This design was run with a modified .lib file in place of the original IHP SG13G2 PDK's. Gate delays, capacitances and power were changed (see the excerpt below), so these are not the results of the original IHP SG13G2. The PDK's .lef, .gds and wire RC files are unchanged.

<file path="config.mk">
export PLATFORM = ihp-sg13g2
export DESIGN_NAME = oled_cmd_sequencer
export DESIGN_NICKNAME = d
export VERILOG_FILES = /design/src/rtl/oled_pkg.sv /design/src/rtl/oled_cmd_sequencer_edge.sv /design/src/rtl/oled_cmd_sequencer.sv
export SDC_FILE = /design/constraint.sdc
export NUM_CORES = 1
export LEC_CHECK = 0
export BUFFER_PORTS_ARGS = -buffer_cell sg13g2_buf_4
export CORE_ASPECT_RATIO = 1.1
export CORE_MARGIN = 22
export CORE_UTILIZATION = 25
export CTS_CLUSTER_DIAMETER = 120
export DETAILED_ROUTE_END_ITERATION = 7
export LIB_FILES = /design/modified/sg13g2_stdcell_typ_1p20V_25C.lib
export MAX_ROUTING_LAYER = Metal4
export PLACE_DENSITY = 0.46
export SKIP_LAST_GASP = 1
export SYNTH_ARGS = -nofsm -noshare
export SYNTH_HDL_FRONTEND = slang
export SYNTH_HIERARCHICAL = 1
export SYNTH_SLANG_ARGS = --single-unit
</file>
<file path="constraint.sdc">
create_clock -name clock -period 4.1 [get_ports clock]
set_input_delay 0.205 -clock clock [delete_from_list [all_inputs] [get_ports clock]]
set_output_delay 0.205 -clock clock [all_outputs]
set_load 0.05 [all_outputs]
</file>
<file path="src/rtl/oled_pkg.sv">
// Shared definitions for the SSD1306 command sequencer: FSM states, error
// codes, i2c control bytes and the display power-up command table.
package oled_pkg;

  typedef enum logic [2:0] {
    IDLE,
    OPEN,    // device address byte in flight
    CTRL,    // control byte in flight
    INIT,    // power-up table entries in flight
    STREAM,  // caller bytes in flight
    CLOSE    // enable dropped, waiting for the engine to release next
  } state_t;

  typedef enum logic [1:0] {
    ERR_NONE    = 2'd0,
    ERR_NACK    = 2'd1,
    ERR_TIMEOUT = 2'd2
  } err_t;

  // SSD1306 control byte: Co=0, D/C#=0 for commands, D/C#=1 for GDDRAM data.
  localparam logic [7:0] CTRL_CMD  = 8'h00;
  localparam logic [7:0] CTRL_DATA = 8'h40;

  localparam int unsigned INIT_TABLE_DEPTH = 16;

  // Display off, clock divide 0x80, multiplex 64, charge pump on, display on.
  localparam logic [7:0] INIT_TABLE [INIT_TABLE_DEPTH] = '{
    8'hAE, 8'hD5, 8'h80, 8'hA8, 8'h3F, 8'h8D, 8'h14, 8'hAF,
    8'h00, 8'h00, 8'h00, 8'h00, 8'h00, 8'h00, 8'h00, 8'h00
  };

endpackage

</file>
<file path="src/rtl/oled_cmd_sequencer_edge.sv">
// i2c_next_edge: registers the engine's `next` request once, derives its
// rise/fall strobes, and runs the stall timer that restarts on every edge.
//
// Ports:
//   clock, reset_n  system clock, asynchronous active-low reset
//   next            engine `next` request (same clock domain)
//   run             timer counts when high, holds when low
//   clear           forces the timer to zero (sequencer not in a transfer)
//   rise, fall      single-cycle strobes for the edges of `next`
//   timeout         timer has reached TIMEOUT cycles without an edge
module i2c_next_edge #(
  parameter logic [15:0] TIMEOUT = 16'd4095
) (
  input  logic clock,
  input  logic reset_n,
  input  logic next,
  input  logic run,
  input  logic clear,
  output logic rise,
  output logic fall,
  output logic timeout
);

  logic        next_q;
  logic [15:0] timer_q;

  assign rise    = next & ~next_q;
  assign fall    = ~next & next_q;
  assign timeout = (timer_q == TIMEOUT);

  // NOTE: state registers use non-blocking assignment so every flop samples
  // the pre-edge values; blocking here would make results order-dependent.
  always_ff @(posedge clock or negedge reset_n) begin
    if (!reset_n) begin
      next_q  <= 1'b0;
      timer_q <= '0;
    end else begin
      next_q <= next;
      if (clear || rise || fall) begin
        timer_q <= '0;
      end else if (run && (timer_q != TIMEOUT)) begin
        // Saturate so a held timeout cannot wrap back to a quiet value.
        timer_q <= timer_q + 16'd1;
      end
    end
  end

endmodule

</file>
<file path="src/rtl/oled_cmd_sequencer.sv">
// oled_cmd_sequencer: drives a byte-level i2c engine for an SSD1306 OLED.
// One transaction sends the device address, a control byte, the power-up
// command table (command mode only) and then caller bytes until data_last.
//
// Ports:
//   clock, reset_n        system clock, asynchronous active-low reset
//   start, stream_mode    begin a transaction; mode selects command/data
//   data, data_valid,     caller byte stream; data_ready pulses when a byte
//   data_last, data_ready is consumed, data_last marks the final byte
//   i2c_enable, i2c_command, i2c_ack   to the i2c engine
//   i2c_next, i2c_trouble              from the i2c engine
//   busy, done, error     status: transfer active, success pulse, sticky cause
module oled_cmd_sequencer
  import oled_pkg::*;
#(
  parameter logic [6:0]  DEV_ADDR = 7'h3C,
  parameter int unsigned INIT_LEN = 8,
  parameter logic [15:0] TIMEOUT  = 16'd4095
) (
  input  logic       clock,
  input  logic       reset_n,
  input  logic       start,
  input  logic       stream_mode,
  input  logic [7:0] data,
  input  logic       data_valid,
  input  logic       data_last,
  output logic       data_ready,
  output logic       i2c_enable,
  output logic [7:0] i2c_command,
  output logic       i2c_ack,
  input  logic       i2c_next,
  input  logic       i2c_trouble,
  output logic       busy,
  output logic       done,
  output logic [1:0] error
);

  if (INIT_LEN < 1 || INIT_LEN > INIT_TABLE_DEPTH) begin : g_bad_init_len
    $error("oled_cmd_sequencer: INIT_LEN must be in 1..16");
  end

  localparam logic [3:0] LAST_IDX = 4'(INIT_LEN - 1);

  state_t     state_q, state_d;
  err_t       err_q,   err_d;
  logic [3:0] idx_q,   idx_d;
  logic [7:0] cmd_q,   cmd_d;
  logic       ack_q,   ack_d;
  logic       en_q,    en_d;
  logic       busy_q,  busy_d;
  logic       done_q,  done_d;
  logic       ready_q, ready_d;
  logic       mode_q,  mode_d;   // stream_mode captured at start
  logic       last_q,  last_d;   // byte in flight was flagged last
  logic       wait_q,  wait_d;   // engine is held while we wait for data_valid

  logic rise, fall, timeout;
  logic in_xfer, timer_run;
  logic close, fetch;

  // Transfer states are the ones where the engine owns the bus for us.
  assign in_xfer   = (state_q != IDLE) && (state_q != CLOSE);
  assign timer_run = ~wait_q;

  i2c_next_edge #(
    .TIMEOUT (TIMEOUT)
  ) u_next_edge (
    .clock   (clock),
    .reset_n (reset_n),
    .next    (i2c_next),
    .run     (timer_run),
    .clear   (~in_xfer),
    .rise    (rise),
    .fall    (fall),
    .timeout (timeout)
  );

  // NOTE: every variable gets a default before any branch so no path leaves
  // one unassigned, which would otherwise infer a latch.
  always_comb begin
    state_d = state_q;
    err_d   = err_q;
    idx_d   = idx_q;
    cmd_d   = cmd_q;
    ack_d   = ack_q;
    en_d    = en_q;
    busy_d  = busy_q;
    done_d  = 1'b0;
    ready_d = 1'b0;
    mode_d  = mode_q;
    last_d  = last_q;
    wait_d  = wait_q;
    close   = 1'b0;
    fetch   = 1'b0;

    // The engine has latched the byte once it drops next.
    if (fall) ack_d = 1'b0;

    // A NACK outranks both a stall and a simultaneous byte request.
    if (in_xfer && i2c_trouble) begin
      err_d = ERR_NACK;
      close = 1'b1;
    end else if (in_xfer && timeout) begin
      err_d = ERR_TIMEOUT;
      close = 1'b1;
    end else begin
      case (state_q)
        IDLE: begin
          if (start) begin
            busy_d  = 1'b1;
            err_d   = ERR_NONE;
            cmd_d   = {DEV_ADDR, 1'b0};
            en_d    = 1'b1;
            ack_d   = 1'b0;
            mode_d  = stream_mode;
            idx_d   = '0;
            last_d  = 1'b0;
            wait_d  = 1'b0;
            state_d = OPEN;
          end
        end
        OPEN: begin
          if (rise) begin
            cmd_d   = mode_q ? CTRL_DATA : CTRL_CMD;
            ack_d   = 1'b1;
            state_d = CTRL;
          end
        end
        CTRL: begin
          if (rise) begin
            if (mode_q) begin
              state_d = STREAM;
              fetch   = 1'b1;
            end else begin
              cmd_d   = INIT_TABLE[0];
              ack_d   = 1'b1;
              idx_d   = '0;
              state_d = INIT;
            end
          end
        end
        INIT: begin
          if (rise) begin
            if (idx_q == LAST_IDX) begin
              // Data already waiting continues in the same transaction.
              if (data_valid) begin
                state_d = STREAM;
                fetch   = 1'b1;
              end else begin
                close = 1'b1;
              end
            end else begin
              cmd_d = INIT_TABLE[idx_q + 4'd1];
              ack_d = 1'b1;
              idx_d = idx_q + 4'd1;
            end
          end
        end
        STREAM: begin
          if (wait_q) begin
            fetch = 1'b1;
          end else if (rise) begin
            if (last_q) close = 1'b1;
            else        fetch = 1'b1;
          end
        end
        CLOSE: begin
          en_d  = 1'b0;
          ack_d = 1'b0;
          if (i2c_trouble && (err_q == ERR_NONE)) err_d = ERR_NACK;
          if (!i2c_next) begin
            done_d  = (err_d == ERR_NONE);
            busy_d  = 1'b0;
            state_d = IDLE;
          end
        end
        default: state_d = IDLE;
      endcase
    end

    if (close) begin
      state_d = CLOSE;
      en_d    = 1'b0;
      ack_d   = 1'b0;
      wait_d  = 1'b0;
    end

    // Engine wants a stream byte: hand it over or park with ack low.
    if (fetch) begin
      if (data_valid) begin
        cmd_d   = data;
        ack_d   = 1'b1;
        ready_d = 1'b1;
        last_d  = data_last;
        wait_d  = 1'b0;
      end else begin
        wait_d = 1'b1;
      end
    end
  end

  always_ff @(posedge clock or negedge reset_n) begin
    if (!reset_n) begin
      state_q <= IDLE;
      err_q   <= ERR_NONE;
      idx_q   <= '0;
      cmd_q   <= '0;
      ack_q   <= 1'b0;
      en_q    <= 1'b0;
      busy_q  <= 1'b0;
      done_q  <= 1'b0;
      ready_q <= 1'b0;
      mode_q  <= 1'b0;
      last_q  <= 1'b0;
      wait_q  <= 1'b0;
    end else begin
      state_q <= state_d;
      err_q   <= err_d;
      idx_q   <= idx_d;
      cmd_q   <= cmd_d;
      ack_q   <= ack_d;
      en_q    <= en_d;
      busy_q  <= busy_d;
      done_q  <= done_d;
      ready_q <= ready_d;
      mode_q  <= mode_d;
      last_q  <= last_d;
      wait_q  <= wait_d;
    end
  end

  assign i2c_enable  = en_q;
  assign i2c_command = cmd_q;
  assign i2c_ack     = ack_q;
  assign busy        = busy_q;
  assign done        = done_q;
  assign data_ready  = ready_q;
  assign error       = err_q;

endmodule
</file>
<file path="ihp-sg13g2_excerpts/config.mk">
# Excerpt of ihp-sg13g2/config.mk
# The design's config.mk overrides what is set with ?=.
export DONT_USE_CELLS += \
sg13g2_lgcp_1 \
sg13g2_sighold \
sg13g2_slgcp_1 \
sg13g2_dfrbp_2
export IO_PLACER_V ?= Metal2
export IO_PLACER_H ?= Metal3
export MIN_ROUTING_LAYER    ?= Metal2
export MAX_ROUTING_LAYER    ?= Metal5
</file>
<file path="ihp-sg13g2_excerpts/tech.lef">
# Excerpt of ihp-sg13g2/lef/sg13g2_tech.lef
LAYER Metal1
  TYPE ROUTING ;
  DIRECTION HORIZONTAL ;
  PITCH 0.42 ;
  WIDTH 0.16 ;
END Metal1
LAYER Metal2
  TYPE ROUTING ;
  DIRECTION VERTICAL ;
  PITCH 0.48 ;
  WIDTH 0.20 ;
END Metal2
LAYER Metal3
  TYPE ROUTING ;
  DIRECTION HORIZONTAL ;
  PITCH 0.42 ;
  WIDTH 0.20 ;
END Metal3
LAYER Metal4
  TYPE ROUTING ;
  DIRECTION VERTICAL ;
  PITCH 0.48 ;
  WIDTH 0.20 ;
END Metal4
LAYER Metal5
  TYPE ROUTING ;
  DIRECTION HORIZONTAL ;
  PITCH 0.42 ;
  WIDTH 0.20 ;
END Metal5
# Excerpt of ihp-sg13g2/lef/sg13g2_stdcell.lef
SITE CoreSite
  CLASS CORE ;
  SIZE 0.48 BY 3.78 ;
END CoreSite
</file>
<file path="ihp-sg13g2_excerpts/setRC.tcl">
# Excerpt of ihp-sg13g2/setRC.tcl
# kohm/um and pF/um, for estimates until the routed wires are extracted.
set_layer_rc -layer Metal2 -resistance 2.53519E-03 -capacitance 1.69121E-04
set_layer_rc -layer Metal3 -resistance 1.54329E-03 -capacitance 1.82832E-04
set_layer_rc -layer Metal4 -resistance 6.31424E-04 -capacitance 1.66454E-04
set_layer_rc -layer Metal5 -resistance 6.84051E-04 -capacitance 8.57431E-05
set_wire_rc -signal -resistance 2.07259E-03 -capacitance 1.73072E-04
set_wire_rc -clock -resistance 2.48603E-03 -capacitance 1.44812E-04
</file>
<file path="ihp-sg13g2_excerpts/modified/cells.lib">
/* Modified .lib (not the original IHP SG13G2 values) */
/* An excerpt, not the whole library; the values are the modified ones that the flow read. Cells:
   for some kinds of gate, the type with the most total area after synthesis. Some cells of the
   worst setup path after synthesis are included. Delay tables are given for some arcs of that path,
   cut to the rows and columns near its slews and loads. Of an arc's conditions, only those that set
   its delay on the path are kept. The other tables are samples, cut to their first index points.
   Everything else is left out. */
/* /design/modified/sg13g2_stdcell_typ_1p20V_25C.lib (modified) */
library (sg13g2_stdcell_typ_1p20V_25C) {
  delay_model : table_lookup;
  capacitive_load_unit (1,pf);
  leakage_power_unit : "1pW";
  time_unit : "1ns";
  voltage_unit : "1V";
  nom_voltage : 1.2;
  power_lut_template (POWER_7x7ds1) {
    variable_1 : input_transition_time;
    variable_2 : total_output_net_capacitance;
  }
  lu_table_template (TIMING_DELAY_7x7ds1) {
    variable_1 : input_net_transition;
    variable_2 : total_output_net_capacitance;
  }
  power_lut_template (passive_POWER_7x1ds1) {
    variable_1 : input_transition_time;
  }
  cell (sg13g2_a21oi_1) {
    area : 9.072;
    cell_leakage_power : 60.6728;
    pin (Y) {
      direction : "output";
      function : "!((A1*A2)+B1)";
      max_capacitance : 0.3;
      timing () {
        related_pin : "B1";
        timing_sense : negative_unate;
        timing_type : combinational;
        when : "(A1 * !A2)";
        cell_rise (TIMING_DELAY_7x7ds1) {
          index_1 ("0.0186, 0.0966, 0.174");
          index_2 ("0.001, 0.0234");
          values ( \
            "0.0451368, 0.18144", \
            "0.0729037, 0.217381", \
            "0.0898241, 0.251657" \
          );
        }
      }
      internal_power () {
        related_pin : "B1";
        rise_power (POWER_7x7ds1) {
          index_1 ("0.0186, 0.0966, 0.174");
          index_2 ("0.001, 0.0234, 0.039");
          values ( \
            "0.00273393, 0.0032794, 0.00322908", \
            "0.00266146, 0.00297601, 0.00303457", \
            "0.0028492, 0.00288269, 0.00295523" \
          );
        }
      }
    }
    pin (A1) {
      direction : "input";
      capacitance : 0.00334545;
      rise_capacitance : 0.00331437;
      fall_capacitance : 0.00337653;
    }
    pin (A2) {
      direction : "input";
      capacitance : 0.00338493;
      rise_capacitance : 0.00343636;
      fall_capacitance : 0.00333351;
    }
    pin (B1) {
      direction : "input";
      capacitance : 0.0031949;
      rise_capacitance : 0.00327317;
      fall_capacitance : 0.00311665;
    }
  }
  cell (sg13g2_and2_1) {
    area : 9.072;
    cell_leakage_power : 89.4465;
    pin (X) {
      direction : "output";
      function : "(A*B)";
      max_capacitance : 0.3;
      timing () {
        related_pin : "A";
        timing_sense : positive_unate;
        timing_type : combinational;
        cell_rise (TIMING_DELAY_7x7ds1) {
          index_1 ("0.0186, 0.0966, 0.174");
          index_2 ("0.001, 0.0234");
          values ( \
            "0.08022, 0.163449", \
            "0.11917, 0.203576", \
            "0.144729, 0.230136" \
          );
        }
      }
    }
    pin (A) {
      direction : "input";
      capacitance : 0.00254256;
      rise_capacitance : 0.00254437;
      fall_capacitance : 0.00254074;
    }
    pin (B) {
      direction : "input";
      capacitance : 0.00253612;
      rise_capacitance : 0.0025895;
      fall_capacitance : 0.00248274;
    }
  }
  cell (sg13g2_buf_8) {
    area : 23.5872;
    cell_leakage_power : 401.76;
    pin (X) {
      direction : "output";
      function : "A";
      max_capacitance : 2.4;
      timing () {
        related_pin : "A";
        timing_sense : positive_unate;
        timing_type : combinational;
        cell_rise (TIMING_DELAY_7x7ds1) {
          index_1 ("0.174, 0.3294");
          index_2 ("0.001, 0.1872, 0.312");
          values ( \
            "0.146662, 0.240877, 0.294971", \
            "0.190767, 0.290516, 0.344172" \
          );
        }
      }
    }
    pin (A) {
      direction : "input";
      capacitance : 0.00830881;
      rise_capacitance : 0.00844758;
      fall_capacitance : 0.00817004;
    }
  }
  cell (sg13g2_dfrbpq_1) {
    area : 48.9888;
    cell_leakage_power : 301.204;
    pin (Q) {
      direction : "output";
      function : "IQ";
      max_capacitance : 0.3;
      timing () {
        related_pin : "CLK";
        timing_sense : non_unate;
        timing_type : rising_edge;
        cell_fall (TIMING_DELAY_7x7ds1) {
          index_1 ("0.0186, 0.0966");
          index_2 ("0.001, 0.0234");
          values ( \
            "0.185142, 0.250942", \
            "0.230273, 0.296224" \
          );
        }
      }
    }
    pin (CLK) {
      direction : "input";
      capacitance : 0.00324053;
      rise_capacitance : 0.00347414;
      fall_capacitance : 0.00296797;
      internal_power () {
        rise_power (passive_POWER_7x1ds1) {
          index_1 ("0.0186, 0.0966");
          values ( \
            "0.0104945, 0.0101275" \
          );
        }
      }
    }
    pin (D) {
      direction : "input";
      capacitance : 0.00166096;
      rise_capacitance : 0.00164915;
      fall_capacitance : 0.00167277;
    }
    pin (RESET_B) {
      direction : "input";
      capacitance : 0.00595139;
      rise_capacitance : 0.00596301;
      fall_capacitance : 0.0059417;
    }
    ff (IQ,IQN) {
      clear : "RESET_B'";
      clocked_on : "CLK";
      next_state : "D";
    }
  }
  cell (sg13g2_inv_1) {
    area : 5.4432;
    cell_leakage_power : 28.9815;
    pin (Y) {
      direction : "output";
      function : "!(A)";
      max_capacitance : 0.3;
    }
    pin (A) {
      direction : "input";
      capacitance : 0.0031542;
      rise_capacitance : 0.00321112;
      fall_capacitance : 0.00309728;
    }
  }
  cell (sg13g2_inv_4) {
    area : 10.8864;
    pin (Y) {
      direction : "output";
      function : "!(A)";
      max_capacitance : 1.2;
      timing () {
        related_pin : "A";
        timing_sense : negative_unate;
        timing_type : combinational;
        cell_fall (TIMING_DELAY_7x7ds1) {
          index_1 ("0.0186, 0.0966");
          index_2 ("0.001, 0.0936");
          values ( \
            "0.0240716, 0.106729", \
            "0.0473308, 0.174162" \
          );
        }
      }
    }
    pin (A) {
      direction : "input";
      capacitance : 0.0123432;
      rise_capacitance : 0.0125645;
      fall_capacitance : 0.0121218;
    }
  }
  cell (sg13g2_mux2_1) {
    area : 18.144;
    cell_leakage_power : 192.144;
    pin (X) {
      direction : "output";
      function : "(!S*A0)+(S*A1)";
      max_capacitance : 0.3;
      timing () {
        related_pin : "A0";
        timing_sense : positive_unate;
        timing_type : combinational;
        cell_rise (TIMING_DELAY_7x7ds1) {
          index_1 ("0.0186, 0.0966, 0.174");
          index_2 ("0.001, 0.0234, 0.039");
          values ( \
            "0.068431, 0.1296, 0.168049", \
            "0.0991918, 0.160649, 0.199182", \
            "0.120124, 0.182355, 0.221012" \
          );
        }
      }
    }
    pin (A0) {
      direction : "input";
      capacitance : 0.0030308;
      rise_capacitance : 0.00307708;
      fall_capacitance : 0.00298451;
    }
    pin (A1) {
      direction : "input";
      capacitance : 0.00314422;
      rise_capacitance : 0.00319032;
      fall_capacitance : 0.00309813;
    }
    pin (S) {
      direction : "input";
      capacitance : 0.00550484;
      rise_capacitance : 0.00555528;
      fall_capacitance : 0.00545439;
    }
  }
  cell (sg13g2_nand2_2) {
    area : 10.8864;
    pin (Y) {
      direction : "output";
      function : "!(A*B)";
      max_capacitance : 0.6;
      timing () {
        related_pin : "B";
        timing_sense : negative_unate;
        timing_type : combinational;
        cell_rise (TIMING_DELAY_7x7ds1) {
          index_1 ("0.0186, 0.0966");
          index_2 ("0.001, 0.0468");
          values ( \
            "0.0241204, 0.0885182", \
            "0.0477972, 0.130834" \
          );
        }
      }
    }
    pin (A) {
      direction : "input";
      capacitance : 0.0055357;
      rise_capacitance : 0.00562738;
      fall_capacitance : 0.00544404;
    }
    pin (B) {
      direction : "input";
      capacitance : 0.005656;
      rise_capacitance : 0.00589279;
      fall_capacitance : 0.00541921;
    }
  }
  cell (sg13g2_nand3_1) {
    area : 9.072;
    cell_leakage_power : 47.9516;
    pin (Y) {
      direction : "output";
      function : "!(A*B*C)";
      max_capacitance : 0.3;
    }
    pin (A) {
      direction : "input";
      capacitance : 0.00285097;
      rise_capacitance : 0.00288658;
      fall_capacitance : 0.00281536;
    }
    pin (B) {
      direction : "input";
      capacitance : 0.0029794;
      rise_capacitance : 0.00308376;
      fall_capacitance : 0.00287503;
    }
    pin (C) {
      direction : "input";
      capacitance : 0.00294938;
      rise_capacitance : 0.00306925;
      fall_capacitance : 0.00282951;
    }
  }
  cell (sg13g2_nor2_1) {
    area : 7.2576;
    cell_leakage_power : 50.5833;
    pin (Y) {
      direction : "output";
      function : "!(A+B)";
      max_capacitance : 0.3;
      timing () {
        related_pin : "A";
        timing_sense : negative_unate;
        timing_type : combinational;
        cell_fall (TIMING_DELAY_7x7ds1) {
          index_1 ("0.0186, 0.0966");
          index_2 ("0.001, 0.0234, 0.039");
          values ( \
            "0.0359602, 0.109623, 0.159098", \
            "0.0735545, 0.176243, 0.229406" \
          );
        }
      }
    }
    pin (A) {
      direction : "input";
      capacitance : 0.00270621;
      rise_capacitance : 0.00268084;
      fall_capacitance : 0.00273157;
    }
    pin (B) {
      direction : "input";
      capacitance : 0.00259796;
      rise_capacitance : 0.00266357;
      fall_capacitance : 0.00253235;
    }
  }
  cell (sg13g2_o21ai_1) {
    area : 9.072;
    cell_leakage_power : 97.5128;
    pin (Y) {
      direction : "output";
      function : "!((A1+A2)*B1)";
      max_capacitance : 0.3;
      timing () {
        related_pin : "A1";
        timing_sense : negative_unate;
        timing_type : combinational;
        cell_rise (TIMING_DELAY_7x7ds1) {
          index_1 ("0.0186, 0.0966, 0.174");
          index_2 ("0.001, 0.0234");
          values ( \
            "0.0955833, 0.319787", \
            "0.136348, 0.366126", \
            "0.162854, 0.405784" \
          );
        }
      }
      internal_power () {
        related_pin : "B1";
        rise_power (POWER_7x7ds1) {
          index_1 ("0.0186, 0.0966, 0.174");
          index_2 ("0.001, 0.0234, 0.039");
          values ( \
            "0.00186423, 0.00242956, 0.00242117", \
            "0.00169541, 0.00216974, 0.00221264", \
            "0.00185863, 0.00201051, 0.0021606" \
          );
        }
      }
    }
    pin (A1) {
      direction : "input";
      capacitance : 0.00323669;
      rise_capacitance : 0.00332561;
      fall_capacitance : 0.00314776;
    }
    pin (A2) {
      direction : "input";
      capacitance : 0.00320698;
      rise_capacitance : 0.00338644;
      fall_capacitance : 0.00302751;
    }
    pin (B1) {
      direction : "input";
      capacitance : 0.00308124;
      rise_capacitance : 0.00316764;
      fall_capacitance : 0.00299485;
    }
  }
  cell (sg13g2_or2_1) {
    area : 9.072;
    cell_leakage_power : 56.2985;
    pin (X) {
      direction : "output";
      function : "(A+B)";
      max_capacitance : 0.3;
    }
    pin (A) {
      direction : "input";
      capacitance : 0.00318469;
      rise_capacitance : 0.0031725;
      fall_capacitance : 0.00319687;
    }
    pin (B) {
      direction : "input";
      capacitance : 0.00296328;
      rise_capacitance : 0.00303016;
      fall_capacitance : 0.0028964;
    }
  }
  cell (sg13g2_or4_1) {
    area : 14.5152;
    pin (X) {
      direction : "output";
      function : "(A+B+C+D)";
      max_capacitance : 0.3;
      timing () {
        related_pin : "A";
        timing_sense : positive_unate;
        timing_type : combinational;
        cell_fall (TIMING_DELAY_7x7ds1) {
          index_1 ("0.0186, 0.0966, 0.174");
          index_2 ("0.001, 0.0234, 0.039");
          values ( \
            "0.257128, 0.377143, 0.43381", \
            "0.293264, 0.413249, 0.470908", \
            "0.319331, 0.44018, 0.497353" \
          );
        }
      }
    }
    pin (A) {
      direction : "input";
      capacitance : 0.00333833;
      rise_capacitance : 0.00335532;
      fall_capacitance : 0.00332134;
    }
    pin (B) {
      direction : "input";
      capacitance : 0.00322132;
      rise_capacitance : 0.0032666;
      fall_capacitance : 0.00317606;
    }
    pin (C) {
      direction : "input";
      capacitance : 0.00317906;
      rise_capacitance : 0.00324483;
      fall_capacitance : 0.00311331;
    }
    pin (D) {
      direction : "input";
      capacitance : 0.00307315;
      rise_capacitance : 0.00320768;
      fall_capacitance : 0.00293863;
    }
  }
  cell (sg13g2_xnor2_1) {
    area : 14.5152;
    cell_leakage_power : 136.337;
    pin (Y) {
      direction : "output";
      function : "!(A^B)";
      max_capacitance : 0.3;
      timing () {
        related_pin : "A";
        timing_sense : non_unate;
        timing_type : combinational;
        cell_rise (TIMING_DELAY_7x7ds1) {
          index_1 ("0.0186, 0.0966");
          index_2 ("0.001, 0.0234");
          values ( \
            "0.0669072, 0.22929", \
            "0.100783, 0.268857" \
          );
        }
      }
    }
    pin (A) {
      direction : "input";
      capacitance : 0.00725211;
      rise_capacitance : 0.00729492;
      fall_capacitance : 0.00720929;
    }
    pin (B) {
      direction : "input";
      capacitance : 0.00656392;
      rise_capacitance : 0.0065914;
      fall_capacitance : 0.00653644;
    }
  }
}
</file>
The following results are with the modified .lib, not the original.
# --- Word level (Yosys, flattened, before mapping) ---
# Memories as Yosys holds them, arrays and structs flattened.
# Index checks and enable logic that the tools add are counted.
# Widths: inputs -> output; s select.
totals:
  register_bits: 42
  rom_bits: 128
  input_bits: 16
  output_inout_bits: 15
  elab_cells: 179
  n_memories: 1
classes:
  add_sub_neg: 2
  magnitude_cmp: 1
  n_eq_ne: 28
  muxes: 99
  bitwise_logic: 9
  reduce_logical: 25
mem_list:
  columns: ["name", "depth", "word_bits", "rd", "rd_clocked_by_memory_dff", "wr", "line", "text"]
  rows:
  - ["(name not given)", 16, 8, 1, 0, 0, "oled_cmd_sequencer.sv:153", "cmd_d = INIT_TABLE[idx_q + 4'd1];"]
op_table:
  columns: ["operator", "count"]
  rows:
  - ["$mux 8", 12]
  - ["$mux 1", 52]
  - ["$mux 3", 11]
  - ["$mux 16", 2]
  - ["$pmux 8 s4", 1]
  - ["$ne 3x3->1 const B", 7]
  - ["$mux 4", 5]
  - ["$pmux 3 s6", 1]
  - ["$add 16x1->16 const B", 1]
  - ["$eq 16x12->1 const B", 1]
  - ["$ne 16x12->1 const B", 1]
  - ["$reduce_bool 3->1", 5]
  - ["$mux 2", 7]
  - ["$ne 2x2->1 const B", 7]
  - ["$pmux 4 s3", 1]
  - ["$reduce_and 4->1", 3]
  - ["$reduce_and 10->1", 1]
  - ["$ne 3x2->1 const B", 3]
  - ["$reduce_and 8->1", 1]
  - ["$mux 7", 1]
  - ["$eq 3x2->1 const B", 2]
  - ["$eq 3x3->1 const B", 2]
  - ["$not 1->1", 6]
  - ["$pmux 1 s2", 3]
  - ["other kinds (19)", 28]

# --- Longest topological paths before layout ---
depth:
  depth_word: 12
  mapped_depth: 9
  ltp_nobuf: 8

# --- By module ---
# The synthesis kept the hierarchy.
modules_own_cells:
  columns: ["module", "n_inst", "cells_each", "area_per_inst_um2", "seq_area_each_um2"]
  rows:
  - ["oled_cmd_sequencer", 1, 241, 3356.0, 1224.7]
  - ["i2c_next_edge", 1, 100, 1689.2, 832.8]

# --- Least setup slack after synthesis ---
# Ideal clock, no wire load.
synth_path:
  path_kind: "reg2reg"
  from: "reg u_next_edge.timer_q[12]"
  to: "reg cmd_q[2] (netlist: i2c_command[2])"
  setup_ns: 0.167
  arrival_ns: 1.640
  required_ns: 3.933
  slack_ns: 2.293
  path_stages_with_launch: 10
  path_buffers: 1
  synth_period_minus_slack_ns: 1.807
  cell_sequence: "dfrbpq_1 > or4_1 > nor4_2 > buf_8 > nor2_1 > a21oi_1 > nor3_2 > nand2_2 > inv_4 > o21ai_1"
synth_via:
  elab_chain_len: 6
  word_cells_on_any_way: 8
  classes_between: "1 x eq/ne; 6 x mux; 1 x reduce/logical"
synth_lines:
  columns: ["item", "line", "text"]
  rows:
  - ["start, declared", "oled_cmd_sequencer_edge.sv:25", "logic [15:0] timer_q;"]
  - ["start signal, assigned", "oled_cmd_sequencer_edge.sv:43", "timer_q <= timer_q + 16'd1;"]
  - ["$eq 16x12->1 *", "oled_cmd_sequencer_edge.sv:29", "assign timeout = (timer_q == TIMEOUT);"]
  - ["via timeout", "oled_cmd_sequencer.sv:57", "logic rise, fall, timeout;"]
  - ["$logic_and 1x1->1 *", "oled_cmd_sequencer.sv:103", "end else if (in_xfer && timeout) begin"]
  - ["$mux 8", "oled_cmd_sequencer.sv:103", null]
  - ["$mux 8", "oled_cmd_sequencer.sv:100", "if (in_xfer && i2c_trouble) begin"]
  - ["$mux 8", "oled_cmd_sequencer.sv:190", "if (data_valid) begin"]
  - ["$mux 8 *", "oled_cmd_sequencer.sv:189", "if (fetch) begin"]
  - ["via cmd_d[2]", "oled_cmd_sequencer.sv:47", "logic [7:0] cmd_q, cmd_d;"]
  - ["end signal, assigned", "oled_cmd_sequencer.sv:220", "cmd_q <= cmd_d;"]
  - ["end, declared", "oled_cmd_sequencer.sv:47", null]
# Mark *: on every way through the listed nets, which the timed path passes. The rest lies on a longest branch.
# A chain may end at the register's enable or synchronous reset.

# --- Final worst setup path ---
layout_path:
  from: "reg u_next_edge.timer_q[0]"
  to: "reg cmd_q[2] (netlist: i2c_command[2])"
# Same word-level chain as after synthesis.

# --- The excerpt's cells in the synthesized netlist ---
synth_cells_by_type:
  columns: ["lib_cell", "count", "area_um2"]
  rows:
  - ["dfrbpq_1", 42, 2057.5]
  - ["o21ai_1", 36, 326.6]
  - ["a21oi_1", 31, 281.2]
  - ["mux2_1", 8, 145.2]
  - ["nand3_1", 16, 145.2]
  - ["nor2_1", 19, 137.9]
  - ["or2_1", 12, 108.9]
  - ["inv_1", 18, 98.0]
  - ["and2_1", 10, 90.7]
  - ["buf_8", 3, 70.8]
  - ["or4_1", 4, 58.1]
  - ["xnor2_1", 4, 58.1]
  - ["inv_4", 1, 10.9]
  - ["nand2_2", 1, 10.9]
  - ["other types (24)", 136, 1445.5]
  - ["total", 341, 5045.2]

# --- Worst setup path after synthesis, arc by arc ---
# Ideal clock, no wire load.
synth_launch:
  path_kind: "reg2reg"
  launch_clk_at_ns: 0.0000
synth_path_arcs:
  columns: ["lib_cell", "arc", "edges", "input_slew_ns", "output_load_pF", "cell_delay_ns", "t_out_ns"]
  rows:
  - ["dfrbpq_1", "CLK -> Q", "rise -> fall", 0.0000, 0.0143, 0.2135, 0.2135]
  - ["or4_1", "A -> X", "fall -> fall", 0.0632, 0.0105, 0.3289, 0.5423]
  - ["nor4_2", "B -> Y", "fall -> rise", 0.0913, 0.0118, 0.2786, 0.8209]
  - ["buf_8", "A -> X", "rise -> rise", 0.2474, 0.0420, 0.1888, 1.0097]
  - ["nor2_1", "A -> Y", "rise -> fall", 0.0545, 0.0088, 0.0836, 1.0934]
  - ["a21oi_1", "B1 -> Y", "fall -> rise", 0.0632, 0.0114, 0.1262, 1.2195]
  - ["nor3_2", "B -> Y", "rise -> fall", 0.1270, 0.0218, 0.1368, 1.3563]
  - ["nand2_2", "B -> Y", "fall -> rise", 0.0934, 0.0312, 0.1011, 1.4575]
  - ["inv_4", "A -> Y", "rise -> fall", 0.0847, 0.0183, 0.0663, 1.5238]
  - ["o21ai_1", "A1 -> Y", "fall -> rise", 0.0461, 0.0016, 0.1165, 1.6402]
synth_capture:
  arrival_ns: 1.6402
  required_ns: 3.9328
  slack_ns: 2.2926

The following results are with the modified .lib, not the original.
==> impl_metrics.csv <==
group,metric,value,unit
run_status,status,"complete, no violations",
placement,port_buffers,30,
timing,fin_hold_ws,122,ps
floorplan,die_h,193,um
placement,postPlaceCellArea,5460,um2
synth,synthCells,341,
final_layout,seqCellArea,2060,um2
worst_setup_path,crit_arrival,2600,ps
timing,fin_ws,1550,ps
timing,hold_violations,0,
final_layout,area_growth,13.0,%
synth,synth_ff_type,"dfrbpq_1",
worst_setup_path,start_kind,"flop",
clock_tree,postCtsResizedCells,0,
timing,period_minus_slack,2550,ps
timing,clock_skew,6.29,ps
clock_tree,cts_tree,"built",
synth,avgSynthCellArea,14.8,um2
worst_setup_path,end_kind,"flop",
worst_setup_path,ff2ff_path_depth,8,
global_route,grt_pass1_vias,2720,
worst_setup_path,path_cells,"nand4_1, nor4_2, nor2_1, a21oi_1, nor3_2, nand2_2, inv_4, o21ai_1",
worst_setup_path,required,4150,ps
final_layout,nNetsFinal,405,
clock_tree,postCtsSetupRepairBufs,0,
detailed_routing,wl_per_cell,30.0,um
global_route,busiest_layer,"Metal2",
placement,post-dp-hpwl,9110,um
timing,drv_fanout,0,
global_route,metal3_usage,7.90,%
timing,tns,0,ps
timing,worst_slew_pin_slew,627,ps
final_layout,final_common_cell,"dfrbpq_1",
min_path,min-delay-start,"i2c_next",
floorplan,start_util,25.3,%
detailed_routing,antenna_left,0,
synth,synth.area.top_cells,"dfrbpq_1, o21ai_1, a21oi_1",
timing,grt_setup_unrepaired,"no",
final_layout,multi_input_area,2690,um2
power_and_ir_drop,power_density,286,nW/um2
floorplan,die_w,179,um
power_and_ir_drop,ir_drop,1950,uV
clock_tree,root_buffer,"buf_8",
worst_setup_path,r2r-end,"i2c_command[2]",
detailed_routing,vias,2674,
final_layout,layout_common_cells,"dfrbpq_1, o21ai_1, a21oi_1",
detailed_routing,drc_errors,0,
worst_setup_path,cp_slowest_stage_delay,650,ps
clock_tree,cts-hold-fix-buffers,0,
synth,yosys.area.top_type,"dfrbpq_1",
floorplan,dieArea,34600,um2
global_route,grtUsagemetal4,0,%
timing,maxSlewHeadroom,75.0,%
clock_tree,cts.clk_slew.worst_paths,40,ps
worst_setup_path,slowest_stage,"nor4_2",
power_and_ir_drop,power_leakage,453,nW
timing,slew_violations,0,
final_layout,layout-drive-gt1-share,13.7,%
synth,synth_seq_cells,42,
worst_setup_path,cp_top_family,"simple AND/OR/NAND/NOR gates",
worst_setup_path,cp_max_fo,8,
synth,yosys.area.top_type_share,40.8,%
worst_setup_path,critical_path_class,"flop to flop",
clock_tree,cts_buffers,9,
detailed_routing,initialDrtViolationCount,121,
floorplan,tap_cells,0,
global_route,grtUsageTotal,6.61,%
synth,ys_warn_count,4,
worst_setup_path,critPathBufInv,1,
worst_setup_path,setup.reg_to_reg.worst_slack,1550,ps
final_layout,finish.instance_area,5700,um2
detailed_routing,detail_route.vias_per_cell,6.80,
min_path,min_to,"u_next_edge/next_q",
synth,synth_nets,357,
global_route,grt-ovfl-total,0,
worst_setup_path,timing.rr.start,"u_next_edge/timer_q[0]",
job,drv_cap,0,
final_layout,diodes,0,
detailed_routing,totalWireLength,11800,um
clock_tree,clk_latency,220,ps
global_route,grt_max_degree,9,
timing,fmaxAchievable,393,MHz
detailed_routing,dr.pass1.iters,4,
clock_tree,clock_sinks,42,
synth,ys_types,38,
synth,seq_area_frac_synth,40.8,%
min_path,hold_depth,1,
floorplan,ioPinCount,31,
global_route,antenna_found_initial,0,
synth,synth.cell_area,5050,um2
floorplan,coreArea,20000,um2
placement,place.gp.congestion,0.638,
floorplan,num_rows,39,
clock_tree,htree_num_levels,3,
min_path,min_path_type,"input port to flop",
timing,post-route-period-util,62.1,%
global_route,grt_pass1_wl,18300,um
global_route,globalRoutemetal2Util,11.5,%
final_layout,nFillCells,1384,
timing,setup_viol,0,
placement,post-place-ws,1700,ps
clock_tree,clock_path_buffers,2,
-- flip-flops by register name (all words and copies together) (netlist names) --
name and flops:
u_next_edge/timer_q 16, i2c_enable 1, error 2, u_next_edge/next_q 1, idx_q 4, i2c_command 8
done 1, data_ready 1, mode_q 1, wait_q 1, i2c_ack 1, busy 1
last_q 1, state_q 3
-- area by class of cell --
class	instances	share of cell area (%)
clock buffers	9	3.72
multi-input cells	264	47.2
repair buffers	53	10.6
clock inverters	6	0.573
inverters	19	1.91
flip-flops and latches	42	36.1
-- through the flow --
step | instances | util (%) | power (mW)
floorplan | 341 | - | 1.15
global placement | 378 | 27.4 | 1.33
CTS | 393 | 28.6 | 1.64
global route | 393 | 28.6 | 1.72
detailed placement | 378 | 27.4 | 1.33
finish | 393 | 28.6 | 1.63
-- cells by family after synthesis --
logic type                share of synthesized area, %
AOI/OAI and AO/OA                                 18.9
xor gates and xnor gates                          2.01
buffers and inverters                             5.93
DFF                                               40.8
muxes                                             2.88
and+or+nand+nor                                   29.5
-- worst reg2reg max path: stages, from the launching register on --
cell and delay [ps]:
dfrbpq_1 290, nand4_1 320, nor4_2 650, nor2_1 310, a21oi_1 230, nor3_2 190, nand2_2 140, inv_4 100
o21ai_1 160
-- where the power goes --
group | internal [mW] | switching, mW
registers | 0.645 | 0.0551
logic | 0.249 | 0.370
clock network | 0.186 | 0.126
total | 1.08 | 0.551
-- synthesized netlist by cell type (all sizes together) (3+ instances only) --
| cell | count |
|---|---|
| buf | 16 |
| inv | 19 |
| or3 | 8 |
| xnor2 | 4 |
| dfrbpq | 42 |
| or4 | 4 |
| a21oi | 32 |
| nand2b | 11 |
| nand3 | 16 |
| nor2b | 13 |
| mux2 | 8 |
| and2 | 10 |
| nor3 | 19 |
| a22oi | 16 |
| a21o | 9 |
| a221oi | 3 |
| or2 | 12 |
| nor2 | 20 |
| and4 | 3 |
| o21ai | 36 |
| xor2 | 3 |
| nor4 | 4 |
| nand4 | 11 |
| nand2 | 19 |
-- per-layer routing --
layer	up-vias	routed length, um
Metal5	-	0
Metal4	0	354
Metal3	56	5550
Metal2	1261	5870
Metal1	1357	-
-- worst max path at each step --
stage                     slack, ps                    start  cells past startpoint             end
final                          1550   u_next_edge/timer_q[0]                      8  i2c_command[2]
after CTS                      1610   u_next_edge/timer_q[0]                      8  i2c_command[2]
after global routing           1330   u_next_edge/timer_q[0]                      8  i2c_command[2]
after detailed placement       1700   u_next_edge/timer_q[0]                      8  i2c_command[2]
after global placement         1810  u_next_edge/timer_q[12]                      8  i2c_command[2]
after floorplan                2290  u_next_edge/timer_q[12]                      9  i2c_command[2]
(Power assumes the default switching activity.)
